`config.mk`:
```
export PLATFORM = asap7
export DESIGN_NAME = pipe_stage_reg
export DESIGN_NICKNAME = d
export VERILOG_FILES = /design/src/rtl/pipe_pkg.sv /design/src/rtl/sat_counter.sv /design/src/rtl/pipe_stage_reg.sv
export SDC_FILE = /design/constraint.sdc
export NUM_CORES = 1
export LEC_CHECK = 0
export ABC_AREA = 0
export BUFFER_PORTS_ARGS = -buffer_cell BUFx3_ASAP7_75t_R
export CORE_MARGIN = 1.2
export CORE_UTILIZATION = 45
export CORNER = TC
export DETAILED_ROUTE_END_ITERATION = 12
export PLACE_DENSITY_LB_ADDON = 0.3
export SETUP_SLACK_MARGIN = 50.0
export SYNTH_ARGS = -nofsm -noshare
export SYNTH_HDL_FRONTEND = slang
export SYNTH_HIERARCHICAL = 1
export SYNTH_MINIMUM_KEEP_SIZE = 0
export SYNTH_SLANG_ARGS = --single-unit
export TNS_END_PERCENT = 5
```
`constraint.sdc`:
```
# times in ps, capacitances in fF
create_clock -name sysclk -period 475 [get_ports sysclk]
set_clock_uncertainty 5 [all_clocks]
set_input_delay 71.25 -clock sysclk [delete_from_list [all_inputs] [get_ports sysclk]]
set_output_delay 71.25 -clock sysclk [all_outputs]
set_load 0.5 [all_outputs]
```
`src/rtl/pipe_pkg.sv`:
```
// Shared definitions for the pipeline stage registers: occupancy state
// encoding and the control/datapath bundle layouts of each inter-stage latch.
package pipe_pkg;

    typedef enum logic [1:0] {
        ST_EMPTY   = 2'd0,
        ST_FULL    = 2'd1,
        ST_SKIDDED = 2'd2
    } stage_state_t;

    // ID/EX: ctrl = {lbflag, alu_op[2:0], mem_write, mem_read, mem_to_reg, reg_write}
    localparam int IDEX_CTRL_W    = 8;
    localparam int IDEX_DATA_W    = 101;
    localparam int IDEX_RD1_LSB   = 0;
    localparam int IDEX_RD2_LSB   = 32;
    localparam int IDEX_IMM_LSB   = 64;
    localparam int IDEX_WREG_LSB  = 96;

    // EX/MEM: {wreg, pc_plus4, write_data, alu_out}
    localparam int EXMEM_CTRL_W   = 8;
    localparam int EXMEM_DATA_W   = 101;
    localparam int EXMEM_ALU_LSB  = 0;
    localparam int EXMEM_WDAT_LSB = 32;
    localparam int EXMEM_PC4_LSB  = 64;
    localparam int EXMEM_WREG_LSB = 96;

    // MEM/WB: {wreg, pc_plus4, alu_out, mem_rdata}
    localparam int MEMWB_CTRL_W   = 8;
    localparam int MEMWB_DATA_W   = 101;
    localparam int MEMWB_RDAT_LSB = 0;
    localparam int MEMWB_ALU_LSB  = 32;
    localparam int MEMWB_PC4_LSB  = 64;
    localparam int MEMWB_WREG_LSB = 96;

endpackage

```
`src/rtl/sat_counter.sv`:
```
// Saturating up-counter with synchronous clear, used for stall/bubble debug.
module sat_counter #(
    parameter int CNT_W = 16
) (
    input  logic             sysclk,
    input  logic             reset,
    input  logic             inc,
    input  logic             clr,
    output logic [CNT_W-1:0] count
);

    // NOTE: sequential state is assigned with <= so every flop samples pre-edge values.
    always_ff @(posedge sysclk) begin
        if (reset || clr) begin
            count <= '0;
        end else if (inc && (count != '1)) begin
            count <= count + CNT_W'(1);
        end
    end

endmodule

```
`src/rtl/pipe_stage_reg.sv`:
```
// Parametrised valid/ready pipeline stage register with flush, optional
// 2-entry skid buffer and saturating stall/bubble counters.
module pipe_stage_reg
    import pipe_pkg::*;
#(
    parameter int CTRL_W = IDEX_CTRL_W,
    parameter int DATA_W = IDEX_DATA_W,
    parameter bit SKID   = 1'b1,
    parameter int CNT_W  = 16
) (
    input  logic              sysclk,
    input  logic              reset,
    input  logic              flush,
    input  logic              in_valid,
    output logic              in_ready,
    input  logic [CTRL_W-1:0] in_ctrl,
    input  logic [DATA_W-1:0] in_data,
    output logic              out_valid,
    input  logic              out_ready,
    output logic [CTRL_W-1:0] out_ctrl,
    output logic [DATA_W-1:0] out_data,
    input  logic              cnt_clr,
    output logic [CNT_W-1:0]  stall_cnt,
    output logic [CNT_W-1:0]  bubble_cnt
);

    stage_state_t      state;
    logic [CTRL_W-1:0] main_ctrl;
    logic [DATA_W-1:0] main_data;
    logic [CTRL_W-1:0] skid_ctrl;
    logic [DATA_W-1:0] skid_data;
    logic              in_fire;
    logic              out_fire;

    assign out_valid = (state != ST_EMPTY);
    assign in_fire   = in_valid & in_ready;
    assign out_fire  = out_valid & out_ready;

    generate
        if (SKID) begin : g_skid_ready
            // Registered: decoded from state only, never from out_ready.
            assign in_ready = (state != ST_SKIDDED);
        end else begin : g_comb_ready
            assign in_ready = ~out_valid | out_ready;
        end
    endgenerate

    // NOTE: the bundle registers are plain flops, not a RAM, so they are reset
    // to zero along with the state; a flushed or reset stage must read all-zero.
    always_ff @(posedge sysclk) begin
        if (reset || flush) begin
            state     <= ST_EMPTY;
            main_ctrl <= '0;
            main_data <= '0;
            skid_ctrl <= '0;
            skid_data <= '0;
        end else begin
            case (state)
                ST_EMPTY: begin
                    if (in_fire) begin
                        state     <= ST_FULL;
                        main_ctrl <= in_ctrl;
                        main_data <= in_data;
                    end
                end
                ST_FULL: begin
                    if (SKID && in_fire && !out_fire) begin
                        state     <= ST_SKIDDED;
                        skid_ctrl <= in_ctrl;
                        skid_data <= in_data;
                    end else if (in_fire) begin
                        main_ctrl <= in_ctrl;
                        main_data <= in_data;
                    end else if (out_fire) begin
                        state     <= ST_EMPTY;
                        main_ctrl <= '0;
                    end
                end
                ST_SKIDDED: begin
                    if (out_fire) begin
                        state     <= ST_FULL;
                        main_ctrl <= skid_ctrl;
                        main_data <= skid_data;
                        skid_ctrl <= '0;
                        skid_data <= '0;
                    end
                end
                default: state <= ST_EMPTY;
            endcase
        end
    end

    // Bubbles must never carry live control (memory or register-file writes).
    assign out_ctrl = out_valid ? main_ctrl : '0;
    assign out_data = main_data;

    sat_counter #(.CNT_W(CNT_W)) u_stall_cnt (
        .sysclk (sysclk),
        .reset  (reset),
        .inc    (out_valid & ~out_ready),
        .clr    (cnt_clr),
        .count  (stall_cnt)
    );

    sat_counter #(.CNT_W(CNT_W)) u_bubble_cnt (
        .sysclk (sysclk),
        .reset  (reset),
        .inc    (~out_valid),
        .clr    (cnt_clr),
        .count  (bubble_cnt)
    );

endmodule

```
==> After elaboration in Yosys (flattened, before gate mapping) <==
Index checks and enable logic that the tools add are counted.
{ "totals": {"reg_bits": 252, "elab_cells": 62} }
{ "op_classes": {"n_addsub": 2, "n_eq_ne": 12, "n_mux": 22, "bitwise_logic": 5, "reduce_logical": 14} }
{ "ops": {"columns": ["op", "count"], "rows": [
  ["two-way mux 101 bit", 5],
  ["one-hot mux 101 bit (3 select lines)", 1],
  ["one-hot mux 101 bit (2 select lines)", 1],
  ["two-way mux 8 bit", 7],
  ["adder 16 x 1 -> 16 bit (second input constant)", 2],
  ["inequality test 16 bit (second input constant)", 2],
  ["one-hot mux 8 bit (3 select lines)", 1],
  ["one-hot mux 8 bit (2 select lines)", 1],
  ["two-way mux 2 bit", 5],
  ["inequality test 2 bit (second input constant)", 5],
  ["inequality test 3 bit (second input constant)", 3],
  ["one-hot mux 2 bit (3 select lines)", 1],
  ["AND reduction 3 bit", 2],
  ["AND reduction 5 bit", 1],
  ["AND reduction 4 bit", 1],
  ["nonzero test 2 bit", 2],
  ["bitwise AND 1 bit", 3],
  ["logical AND 1 bit", 3],
  ["nonzero test 3 bit", 1],
  ["equality test 2 x 1 -> 1 bit (second input constant)", 1],
  ["equality test 2 bit (second input constant)", 1],
  ["logical NOT 2 bit", 1],
  ["logical OR 1 bit", 2],
  ["NOT 1 bit", 2],
  ["logical NOT 1 bit", 1]
]} }

==> Logic depth before layout (Yosys ltp) <==
Gate-level depths: netlist (run 1).
{ "logic_depth": {"depth_word": 6, "depth_mapped": 9, "depth_no_buf": 6} }

==> Modules after synthesis <==
Netlist (run 1), hierarchy kept.
{ "by_module_without_submodules": {"columns": ["mod", "n_inst", "cells_each", "area_per_inst_um2", "seq_area_each_um2"], "rows": [
  ["pipe_stage_reg", 1, 1140, 141.965, 64.152],
  ["sat_counter", 2, 103, 12.976, 4.666]
]} }

==> Worst setup path before layout (run 1) <==
OpenSTA, ideal clock, no wires.
{ "synth_timing": {"kind": "reg2reg", "start": "reg state[0]", "end": "reg u_stall_cnt.count[14]", "t_arrival_ps": 337.2, "required_time_ps": 449.8, "setup_slack_ps": 112.6, "stages_incl_launch_ff": 10, "path_buffers": 3, "period_less_slack_ps": 362.4, "path_cell_list": "DFFHQNx1 -> BUFx6f -> BUFx2 -> AND2x2 -> BUFx2 -> NOR2x1 -> INVx1 -> OR4x1 -> OAI21x1 -> AND3x2"} }
{ "synth_via": {"elab_chain_cells": 3} }
{ "synth_rtl": {"columns": ["element", "line_no", "source"], "rows": [
  ["start, declared", "pipe_stage_reg.sv:27", "stage_state_t state;"],
  ["start signal, assigned", "pipe_stage_reg.sv:52", "state <= ST_EMPTY;"],
  ["start signal, assigned", "pipe_stage_reg.sv:61", "state <= ST_FULL;"],
  ["start signal, assigned", "pipe_stage_reg.sv:68", "state <= ST_SKIDDED;"],
  ["nonzero test 2 bit", "pipe_stage_reg.sv:35", "assign out_valid = (state != ST_EMPTY);"],
  ["bitwise AND 1 bit", "pipe_stage_reg.sv:100", ".inc (out_valid & ~out_ready),"],
  ["logical AND 1 bit", "sat_counter.sv:16", "end else if (inc && (count != '1)) begin"],
  ["end signal, assigned", "sat_counter.sv:17", "count <= count + CNT_W'(1);"],
  ["end, declared", "sat_counter.sv:9", "output logic [CNT_W-1:0] count"]
]} }
No other way between the ends.
A chain may end at the register's enable or synchronous reset.

==> Worst setup path in the final report (run 1) <==
{ "layout_timing": {"start": "reg state[1]", "end": "out in_ready"} }
{ "layout_via": {"elab_chain_cells": 1} }
{ "layout_rtl": {"columns": ["element", "line_no", "source"], "rows": [
  ["inequality test 2 bit", "pipe_stage_reg.sv:42", "assign in_ready = (state != ST_SKIDDED);"],
  ["end, declared", "pipe_stage_reg.sv:15", "output logic in_ready,"]
]} }
No other way between the ends.

==> implementation parameters, run 1 <==
Parameter                              Value

Outcome
  Status ... complete, but fails checks
  Violations in the final reports ... max-slew violations

Detailed routing
  Via-per-instance ratio ... approximately 7.4
  Total number of vias ... between 10000 and 15000
  Post-DRT Antenna Nets ... 0
  Starting DRT DRC Count ... roughly 370
  Iteration count of the initial detailed-routing pass ... 5
  Average wire per standard cell ... 2.22 um
  Number of DRC violations after detailed routing ... 0
  Total detailed-routing wirelength ... roughly 4.0 mm

Cells and area
  Number of nets in the finished design ... 1759
  Util after Layout ... a little under three fifths
  Area added between synthesis and finish ... 20.4%
  N_diodes ... 0
  Share of post-route cells with drive strength above 1 ... 42.7%
  Final Non-Filler Cells ... 1804

CTS
  Deepest clock path buffer count ... 3
  Clock transition at path regs ... 15 ps
  Master cell of the clock root buffer ... BUFx4
  Post-CTS setup buffer count ... 0
  Latest clock arrival within the worst-skew pair ... 95 ps
  CTS sink cnt ... 252
  Clock tree from TritonCTS ... built
  Clock buffers created by TritonCTS ... 34
  CTS H-Tree Depth ... 2

Yosys
  Most area-consuming cells after synthesis ... DFFHQNx1, OA211x2, AO32x1
  Number of distinct library cell variants in the gate-level netlist after synthesis ... 32
  Syn_nets ... 1461
  Mean cell area of the mapped netlist ... between 0.1 and 0.15 sq um
  Count leader, synth ... INVx1
  Post-synthesis share of cell area spent on full adders, half adders and majority gates ... 0%
  Compound-cell area share of the yosys netlist ... 26.4%
  Library cell with the largest summed area after synthesis ... DFFHQNx1
  Post-Synthesis Cells ... 1346
  Xor and xnor fraction of the mapped netlist area ... 0%
  Seq/Total Area, Yosys ... 43.8%
  Yosys reg bits ... 252
  Share of the synthesized area in the top cell type ... between 40% and 50%
  Share of synthesized flip-flops with an asynchronous set or reset ... 0%
  Combinational family with the most area after synthesis ... compound AO/OA/AOI/OAI gates
  Most frequent cells after synthesis ... INVx1, DFFHQNx1, AO21x1
  Post-synthesis cell area ... 168 sq um
  Flip-flop cell with the highest count after synthesis ... DFFHQNx1
  Synth warn ... 34
  Simple-Gate Fraction of Synth Area ... 17.3%

Setup path
  CP Launch Type ... flip-flop
  Max FO, Critical Path ... 60
  Critical path start-end classification ... flip-flop to output pin
  Worst endpoint required time ... 399 ps
  Endpoint arrival time on the critical path ... about 340 ps
  Highest-delay cell along the critical path ... DFFHQNx1
  Series of cell instances along the critical path ... INVx5 -> NAND2x1 -> BUFx8 -> BUFx3
  Cell count of the worst reg-to-reg path ... 6
  Worst path max stage delay ... around 80 ps
  CP endpoint kind ... output pin

Floorplan
  Number of placement rows ... 70
  Chip height ... roughly 22 um
  Effective utilization at floorplan ... 46.2%
  Die footprint ... 472 sq um
  Std-Cell Core Area ... 363 sq um
  Io pins ... 258
  Die Wd ... 21.7 um

Timing
  Final critical delay including setup and external delays ... 416 ps
  Final setup violating endpoints ... 0
  Worst Max-Slew Pin Slew ... roughly 500 ps
  Setup TNS ... 0 ps
  RSZ-0062 raised after global routing ... no
  Final cycle utilization of the critical path ... between 80 and 90%
  Slew margin rel. ... -56.2%
  Max-slew violation count ... between 100 and 150
  Top achievable clock speed ... ~2400 MHz
  Total count of hold-check failures in the final report ... 0

Place
  Dpl hpwl ... roughly 2.6 mm
  PortBufs ... 257
  Final RePlAce weighted congestion ... 0.579
  DP Cell Count ... 1639

Pwr
  Net switching share of the total power ... ~22%
  Seq pwr share ... 48.4%
  Power density of the placed cells ... 6690 nW/um^2
  Part of the power in combinational logic ... 12.2%
  Net Sw Power ... 303 uW
  Static leakage power ... 193 nW
  Peak ir drop on the vdd network ... between 0.0015 and 0.002 V
  Internal Pwr Total ... 1.05 mW
  Share of power burned in the clock network ... 39.4%

GRT
  Maximum number of pins on one net before global-route repair ... 220
  Total global routing overflow ... 0
  Gr usage total ... 9.93%
  Vias in the first global route ... roughly 12000
  Global-route wire length before repair ... 6.28 mm

Hold path
  Class of the tightest hold or removal check ... input pin to flip-flop
  Worst hold path cell count ... 3

Job
  Max capacitance violation total ... 0
registers in the layout, summed over array words and instances (netlist names):
name	count
skid_data	101
u_stall_cnt/count	16
state	2
skid_ctrl	8
out_data	101
main_ctrl	8
u_bubble_cnt/count	16
final timing paths:
path | to | start | slack (ps)
max reg2reg | u_stall_cnt/count[14] | state[1] | 117
min | skid_data[92] | in_data[92] | 8
max | in_ready | state[1] | 59
min reg2reg | u_bubble_cnt/count[10] | u_bubble_cnt/count[10] | 56
logic make-up after synthesis:
group                  after synthesis
AND/OR/NAND/NOR                    320
buffers and inverters              372
flip-flops                         252
AO/OA/AOI/OAI                      402
stage by stage:
stage | cell area [sq um] | setup WS (ps) | power (mW) | hold WS, ps
floorplan | 168 | 113 | 0.775 | 52.4
global placement | 186 | 129 | 0.822 | 55.3
detailed placement | 186 | 126 | 0.823 | 56.0
CTS | 202 | 51.2 | 1.36 | 3.28
global route | 202 | 50.8 | 1.39 | 0.0493
finish | 202 | 58.7 | 1.35 | 7.69
critical path: cells and delay by family, from the launching register on:
family	cells	cell delay, ps
buffers and inverters	3	111
flip-flops	1	79
AND/OR/NAND/NOR	1	30
timing repair:
item                                   in CTS  in global routing
hold buffers                              109                  0
endpoints found under the hold margin     109                  0
setup endpoints to repair                   0                  1
gates resized for setup                     0                  3
metal layers:
metal | up-vias | wire length, um | global-route usage, %
M7 | - | 0 | 0
M6 | 0 | 0 | 0
M5 | 0 | 193 | 3.25
M4 | 199 | 401 | 3.44
M3 | 854 | 1850 | 19.2
M2 | 7098 | 1560 | 22.7
M1 | 5236 | - | -
layout by cell type (no fill, tap or decap), types with 2 or more instances in the layout:
| cell | count |
|---|---|
| BUFx3 | 268 |
| INVx1 | 252 |
| DFFHQNx1 | 251 |
| AO21x1 | 130 |
| OA211x2 | 121 |
| BUFx2 | 120 |
| AND3x1 | 119 |
| OR2x2 | 109 |
| AO32x1 | 104 |
| BUFx8 | 31 |
| NOR2x1 | 26 |
| OR3x1 | 19 |
| OA21x2 | 13 |
| OR4x1 | 12 |
| AND2x2 | 10 |
| AOI21x1 | 9 |
| AO31x2 | 9 |
| BUFx4f | 8 |
| NAND2x1 | 6 |
| AO32x2 | 6 |
| NOR3x1 | 6 |
| BUFx4 | 5 |
| OAI21x1 | 4 |
| OR5x1 | 4 |
| AOI211x1 | 3 |
| BUFx6f | 2 |
| OR4x2 | 2 |
| NAND3x1 | 2 |
| AND3x2 | 2 |
| AND5x1 | 2 |
| AOI221x1 | 2 |
power by group through the flow:
stage / Sequential [mW] / Clock (mW) / Combinational (mW)
2_1_floorplan: 0.673 / 0 / 0.102
5_1_grt: 0.655 / 0.563 / 0.173
6_report: 0.655 / 0.534 / 0.165
3_3_place_gp: 0.674 / 0 / 0.148
4_1_cts: 0.655 / 0.540 / 0.165
3_5_place_dp: 0.674 / 0 / 0.148
layout make-up:
class	count	area (sq um)
fill	1950	161
sequential	252	73.5
tap	140	4.08
inverter	253	11.1
timing repair buffer	381	32.1
clock inverter	1	0.0729
multi-input combinational	722	73.4
clock buffer	55	7.93
No activity file was read; power rests on OpenSTA's default activity.
==> inputs of run 2 (changes only) <==
- CORE_UTILIZATION: 45 -> 25
==> run 2 against run 1 <==
- the flow now finishes without violations
- setup slack gained 17 ps
- power up 4.3%
- sequential share of layout area shrank 0.61 points
- fmax rose by 4.4%
- first-iteration DRC count grew 6.2%
- critical path type unchanged
- combinational power about the same
- worst hold slack better by 6.6 ps
- via count fell by 2.3%
- cell count rose by 4.0%
- critical path depth stayed put
==> implementation parameters, run 2 (same netlist as run 1, synthesis figures left out) <==
Parameter                              Value

GRT
  Global-route wire length before repair ... around 6.7 mm
  Maximum number of pins on one net before global-route repair ... 114
  Vias in the first global route ... 12200
  Total global routing overflow ... 0
  Gr usage total ... 6.50%

Setup path
  Worst r2r dst ... main_ctrl[3]
  Setup slack on the worst flop-to-flop path ... 108 ps
  CP endpoint kind ... output pin
  Max FO, Critical Path ... 83
  Reg2Reg Launch Point ... state[0]
  Endpoint arrival time on the critical path ... 323 ps
  Crit. Startpoint ... state[1]
  Critical path start-end classification ... flip-flop to output pin
  Worst setup path endpoint ... in_ready
  Worst endpoint required time ... 399 ps
  Cell count of the worst reg-to-reg path ... 6
  CP Launch Type ... flip-flop

Floorplan
  Die footprint ... roughly 800 sq um
  Effective utilization at floorplan ... 25.3%
  Chip height ... 28.3 um
  Std-Cell Core Area ... about 660 sq um
  Io pins ... 258
  Number of placement rows ... 95
  Die Wd ... 28.3 um

Cells and area
  Multi-input gate area in the final layout ... 73.4 sq um
  Commonest non-fill, non-tap cell in the layout ... BUFx3
  Number of nets in the finished design ... 1744
  N_diodes ... 0
  Most frequent cells in the layout ... BUFx3, INVx1, DFFHQNx1
  Area added between synthesis and finish ... 22.5%
  Share of post-route cells with drive strength above 1 ... 41.9%
  Final Non-Filler Cells ... around 1900
  # fillers ... 3121
  Seq. cell area ... 73.5 sq um

Detailed routing
  Number of DRC violations after detailed routing ... 0
  Via-per-instance ratio ... 6.97
  Total detailed-routing wirelength ... 4.47 mm
  Starting DRT DRC Count ... 394
  Average wire per standard cell ... 2.38 um
  Total number of vias ... about 13000
  Iteration count of the initial detailed-routing pass ... 4
  Post-DRT Antenna Nets ... 0

Timing
  Worst Max-Slew Pin Slew ... 223 ps
  Total count of hold-check failures in the final report ... 0
  Final critical delay including setup and external delays ... 399 ps
  Max-slew violation count ... 0
  Final cycle utilization of the critical path ... 84.0%
  Final setup violating endpoints ... 0
  Min setup slack post-route ... 76.1 ps
  Setup TNS ... 0 ps
  RSZ-0062 raised after global routing ... no
  Top achievable clock speed ... 2510 MHz
  Slew margin rel. ... between 30% and 40%

Job
  Max capacitance violation total ... 0

Pwr
  Net Sw Power ... 322 uW
  Peak ir drop on the vdd network ... between 0.002 and 0.0025 V
  Net switching share of the total power ... 22.8%
  Power density of the placed cells ... 6860 nW/um^2
  Share of power burned in the clock network ... 41.9%
  Part of the power in combinational logic ... 11.8%
  Static leakage power ... around 200 nW
  Internal Pwr Total ... approximately 1.1 mW
  Seq pwr share ... 46.3%

CTS
  Clock transition at path regs ... between 15 and 20 ps
  Deepest clock path buffer count ... 3
  Clock tree from TritonCTS ... built
  CTS H-Tree Depth ... 1
  Clock buffers created by TritonCTS ... 17
  Master cell of the clock root buffer ... BUFx8
  CTS sink cnt ... 252
  Latest clock arrival within the worst-skew pair ... about 86 ps

Hold path
  Class of the tightest hold or removal check ... input pin to flip-flop

Place
  PortBufs ... 257
  Final RePlAce weighted congestion ... about 0.55
  Setup slack at placement ... 117 ps
  DP Cell Count ... about 1700
  Dpl hpwl ... 2.96 mm

Outcome
  Status ... complete, no violations
==> run 2: how the worst min path moves through the flow <==
stage,startpoint,end,slack [ps],cells past startpoint
after floorplan,u_bubble_cnt/count[10],u_bubble_cnt/count[10],52,1
after global placement,u_stall_cnt/count[10],u_stall_cnt/count[10],55,1
after detailed placement,u_bubble_cnt/count[10],u_bubble_cnt/count[10],56,1
after CTS,in_data[79],skid_data[79],7,3
after global routing,in_data[96],skid_data[96],7,3
final,in_data[97],skid_data[97],14,3
==> run 2: final cells by class <==
type | instances | area share, %
clock buffer | 24 | 3.66
multi-input combinational | 722 | 35.7
timing repair buffer | 383 | 15.8
tap | 238 | 3.37
inverter | 253 | 5.41
sequential | 252 | 35.7
clock inverter | 5 | 0.312
==> run 2: through the flow <==
step	utilization (%)	power (mW)	hold slack (ps)	area [sq um]
3_3_place_gp	28.5	0.826	55.4	189
2_1_floorplan	-	0.775	52.4	168
6_report	31.0	1.41	14.3	206
3_5_place_dp	28.5	0.826	55.9	189
5_1_grt	31.0	1.45	6.58	206
4_1_cts	31.0	1.42	7.43	205
==> run 2: metal layers <==
metal	share of wire [%]	GRT usage, %	wire length, um	up-vias
M7	0	0	0	-
M1	-	-	-	5196
M2	40	14.8	1800	7039
M5	5.1	1.91	229	4
M3	47	12.9	2080	667
M6	0	0	0	0
M4	8.1	2.05	360	173
==> run 2: worst max-delay path, cell delays in order, from the launching register on <==
cell and delay (ps):
DFFHQNx2 72, INVx5 28, NAND2x1 32, BUFx12 45, BUFx3 33
==> run 2: power groups by stage <==
| stage | Sequential (mW) | Combinational (mW) | Clock (mW) |
|---|---|---|---|
| CTS | 0.654 | 0.169 | 0.603 |
| floorplan | 0.673 | 0.102 | 0 |
| global route | 0.652 | 0.177 | 0.623 |
| detailed placement | 0.674 | 0.152 | 0 |
| global placement | 0.674 | 0.152 | 0 |
| finish | 0.653 | 0.167 | 0.592 |
==> run 2: timing repair <==
item,in CTS,in global routing
gates cloned,0,0
setup buffers,0,2
hold buffers,109,0
endpoints found under the setup margin,1,1
hold endpoints to repair,109,0
gates resized for setup,4,4
==> inputs of run 3 (changes only) <==
- clock period: 475 -> 390 ps (I/O delays scaled with it)
==> run 3 against run 2 <==
- combinational power is 34% higher
- die area stayed put
- global-route usage is 0.25 points higher
- critical endpoint is now out_data[52]
==> implementation parameters, run 3 (same netlist as run 1, synthesis figures left out) <==
Parameter                              Value

Detailed routing
  M2 Routed Length ... 1.88 mm
  Post-DRT Antenna Nets ... 0
  Total number of vias ... roughly 14000
  Number of DRC violations after detailed routing ... 0
  Starting DRT DRC Count ... ~340
  Total detailed-routing wirelength ... around 4.7 mm
  M4 WL ... 373 um
  Average wire per standard cell ... 2.37 um
  Via-per-instance ratio ... about 6.9
  Iteration count of the initial detailed-routing pass ... 4
  M3 WL post-DR ... approximately 2.2 mm

Setup path
  Worst endpoint required time ... 454 ps
  Setup slack on the worst flop-to-flop path ... a little over 40 ps
  Critical path start-end classification ... flip-flop to flip-flop
  Endpoint arrival time on the critical path ... 414 ps
  CP endpoint kind ... flip-flop
  CP Launch Type ... flip-flop
  Max FO, Critical Path ... 61

Floorplan
  Die footprint ... 802 sq um
  Die Wd ... roughly 28 um
  Chip height ... ~28 um
  Number of placement rows ... 95
  Io pins ... 258
  Std-Cell Core Area ... about 660 sq um
  Effective utilization at floorplan ... 25.3%

Timing
  Setup TNS ... 0 ps
  Max-slew violation count ... 0
  Top achievable clock speed ... 2860 MHz
  Total count of hold-check failures in the final report ... 0
  RSZ-0062 raised after global routing ... yes
  Slew margin rel. ... 21.5%
  Worst Max-Slew Pin Slew ... 251 ps
  Min setup slack post-route ... around 41 ps
  Final setup violating endpoints ... 0
  Final cycle utilization of the critical path ... 89.6%
  Worst Hold Margin ... 5.80 ps
  Final critical delay including setup and external delays ... 349 ps

CTS
  Clock transition at path regs ... around 18 ps
  Latest clock arrival within the worst-skew pair ... 86 ps
  Clock buffers created by TritonCTS ... 17
  CTS H-Tree Depth ... 1
  Master cell of the clock root buffer ... BUFx8
  Clock tree from TritonCTS ... built
  CTS sink cnt ... 252
  Deepest clock path buffer count ... 3

Pwr
  Pwr Total ... approximately 1.7 mW
  Power density of the placed cells ... 7880 nW/um^2
  Peak ir drop on the vdd network ... approximately 0.0037 V
  Static leakage power ... roughly 210 nW

GRT
  Gr busiest metal ... M2
  M3 track demand over resource in global routing ... 13.7%
  Vias in the first global route ... roughly 12000
  Global routing M2 resource utilization ... roughly 15%
  Total global routing overflow ... 0
  GR M4 Demand/Resource ... around 1.8%
  Global-route wire length before repair ... 6.95 mm
  Maximum number of pins on one net before global-route repair ... 220
  Gr usage total ... just under 7%

Cells and area
  Area added between synthesis and finish ... 27.7%
  Commonest non-fill, non-tap cell in the layout ... BUFx3
  Number of nets in the finished design ... 1838
  Share of post-route cells with drive strength above 1 ... 45.3%
  Final design instance area without fill ... 214 sq um
  Final Non-Filler Cells ... 1971
  N_diodes ... 0
  Most frequent cells in the layout ... BUFx3, INVx1, DFFHQNx1
  Util after Layout ... 32.3%

Place
  Setup slack at placement ... 51.4 ps
  Placement-stage cell area ... 191 sq um
  PortBufs ... 257
  Final RePlAce weighted congestion ... 0.533
  DP Cell Count ... roughly 1700
  Dpl hpwl ... approximately 3.0 mm

Outcome
  Status ... complete, no violations

Hold path
  Class of the tightest hold or removal check ... input pin to flip-flop

Job
  Max capacitance violation total ... 0
[run 3: cell types whose count changed in the layout (fill, tap and decap cells not counted), moves of 3 or more]
| cell | before | now |
|---|---|---|
| BUFx2 | 109 | 182 |
| BUFx16f | 14 | 17 |
| BUFx3 | 267 | 271 |
| BUFx6f | 4 | 16 |
[run 3: repair_timing]
item	in CTS	in global routing
gates resized for setup	13	5
setup buffers	8	3
hold endpoints to repair	109	24
endpoints found under the setup margin	9	47
gates cloned	4	0
pin swaps	1	1
hold buffers	157	24
[run 3: cell type report]
type                       count  area (sq um)
multi-input combinational    722          73.7
fill                        3095           449
clock inverter                 3         0.758
sequential                   252          73.5
inverter                     253          11.1
tap                          238          6.94
clock buffer                  26          6.93
timing repair buffer         477          41.6
[run 3: path summary, 6_finish.rpt]
kind | start | cells after the start | endpoint
min | in_data[46] | 3 | skid_data[46]
max | state[1] | 6 | out_data[52]
max reg2reg | state[1] | 6 | out_data[52]
min reg2reg | u_bubble_cnt/count[10] | 1 | u_bubble_cnt/count[10]
[run 3: worst max-delay path, cell delays in order (launching register included)]
cell      delay [ps]
DFFHQNx1          62
INVx3             14
BUFx3             33
BUFx4             57
AND3x1            52
AO21x1            17
OA211x2           25
[run 3: per-layer routing]
layer  vias to the layer above  share of wire (%)
M2                        7287                 40
M5                           0                4.4
M4                         173                8.0
M1                        5384                  -
M3                         740                 47
M6                           0                  0
M7                           -                  0
[run 3: report_power, final]
part | switching, mW | internal (mW) | leakage (nW)
clock network | 0.294 | 0.378 | 11.1
registers | 0.00594 | 0.789 | 55.7
logic | 0.0937 | 0.129 | 143
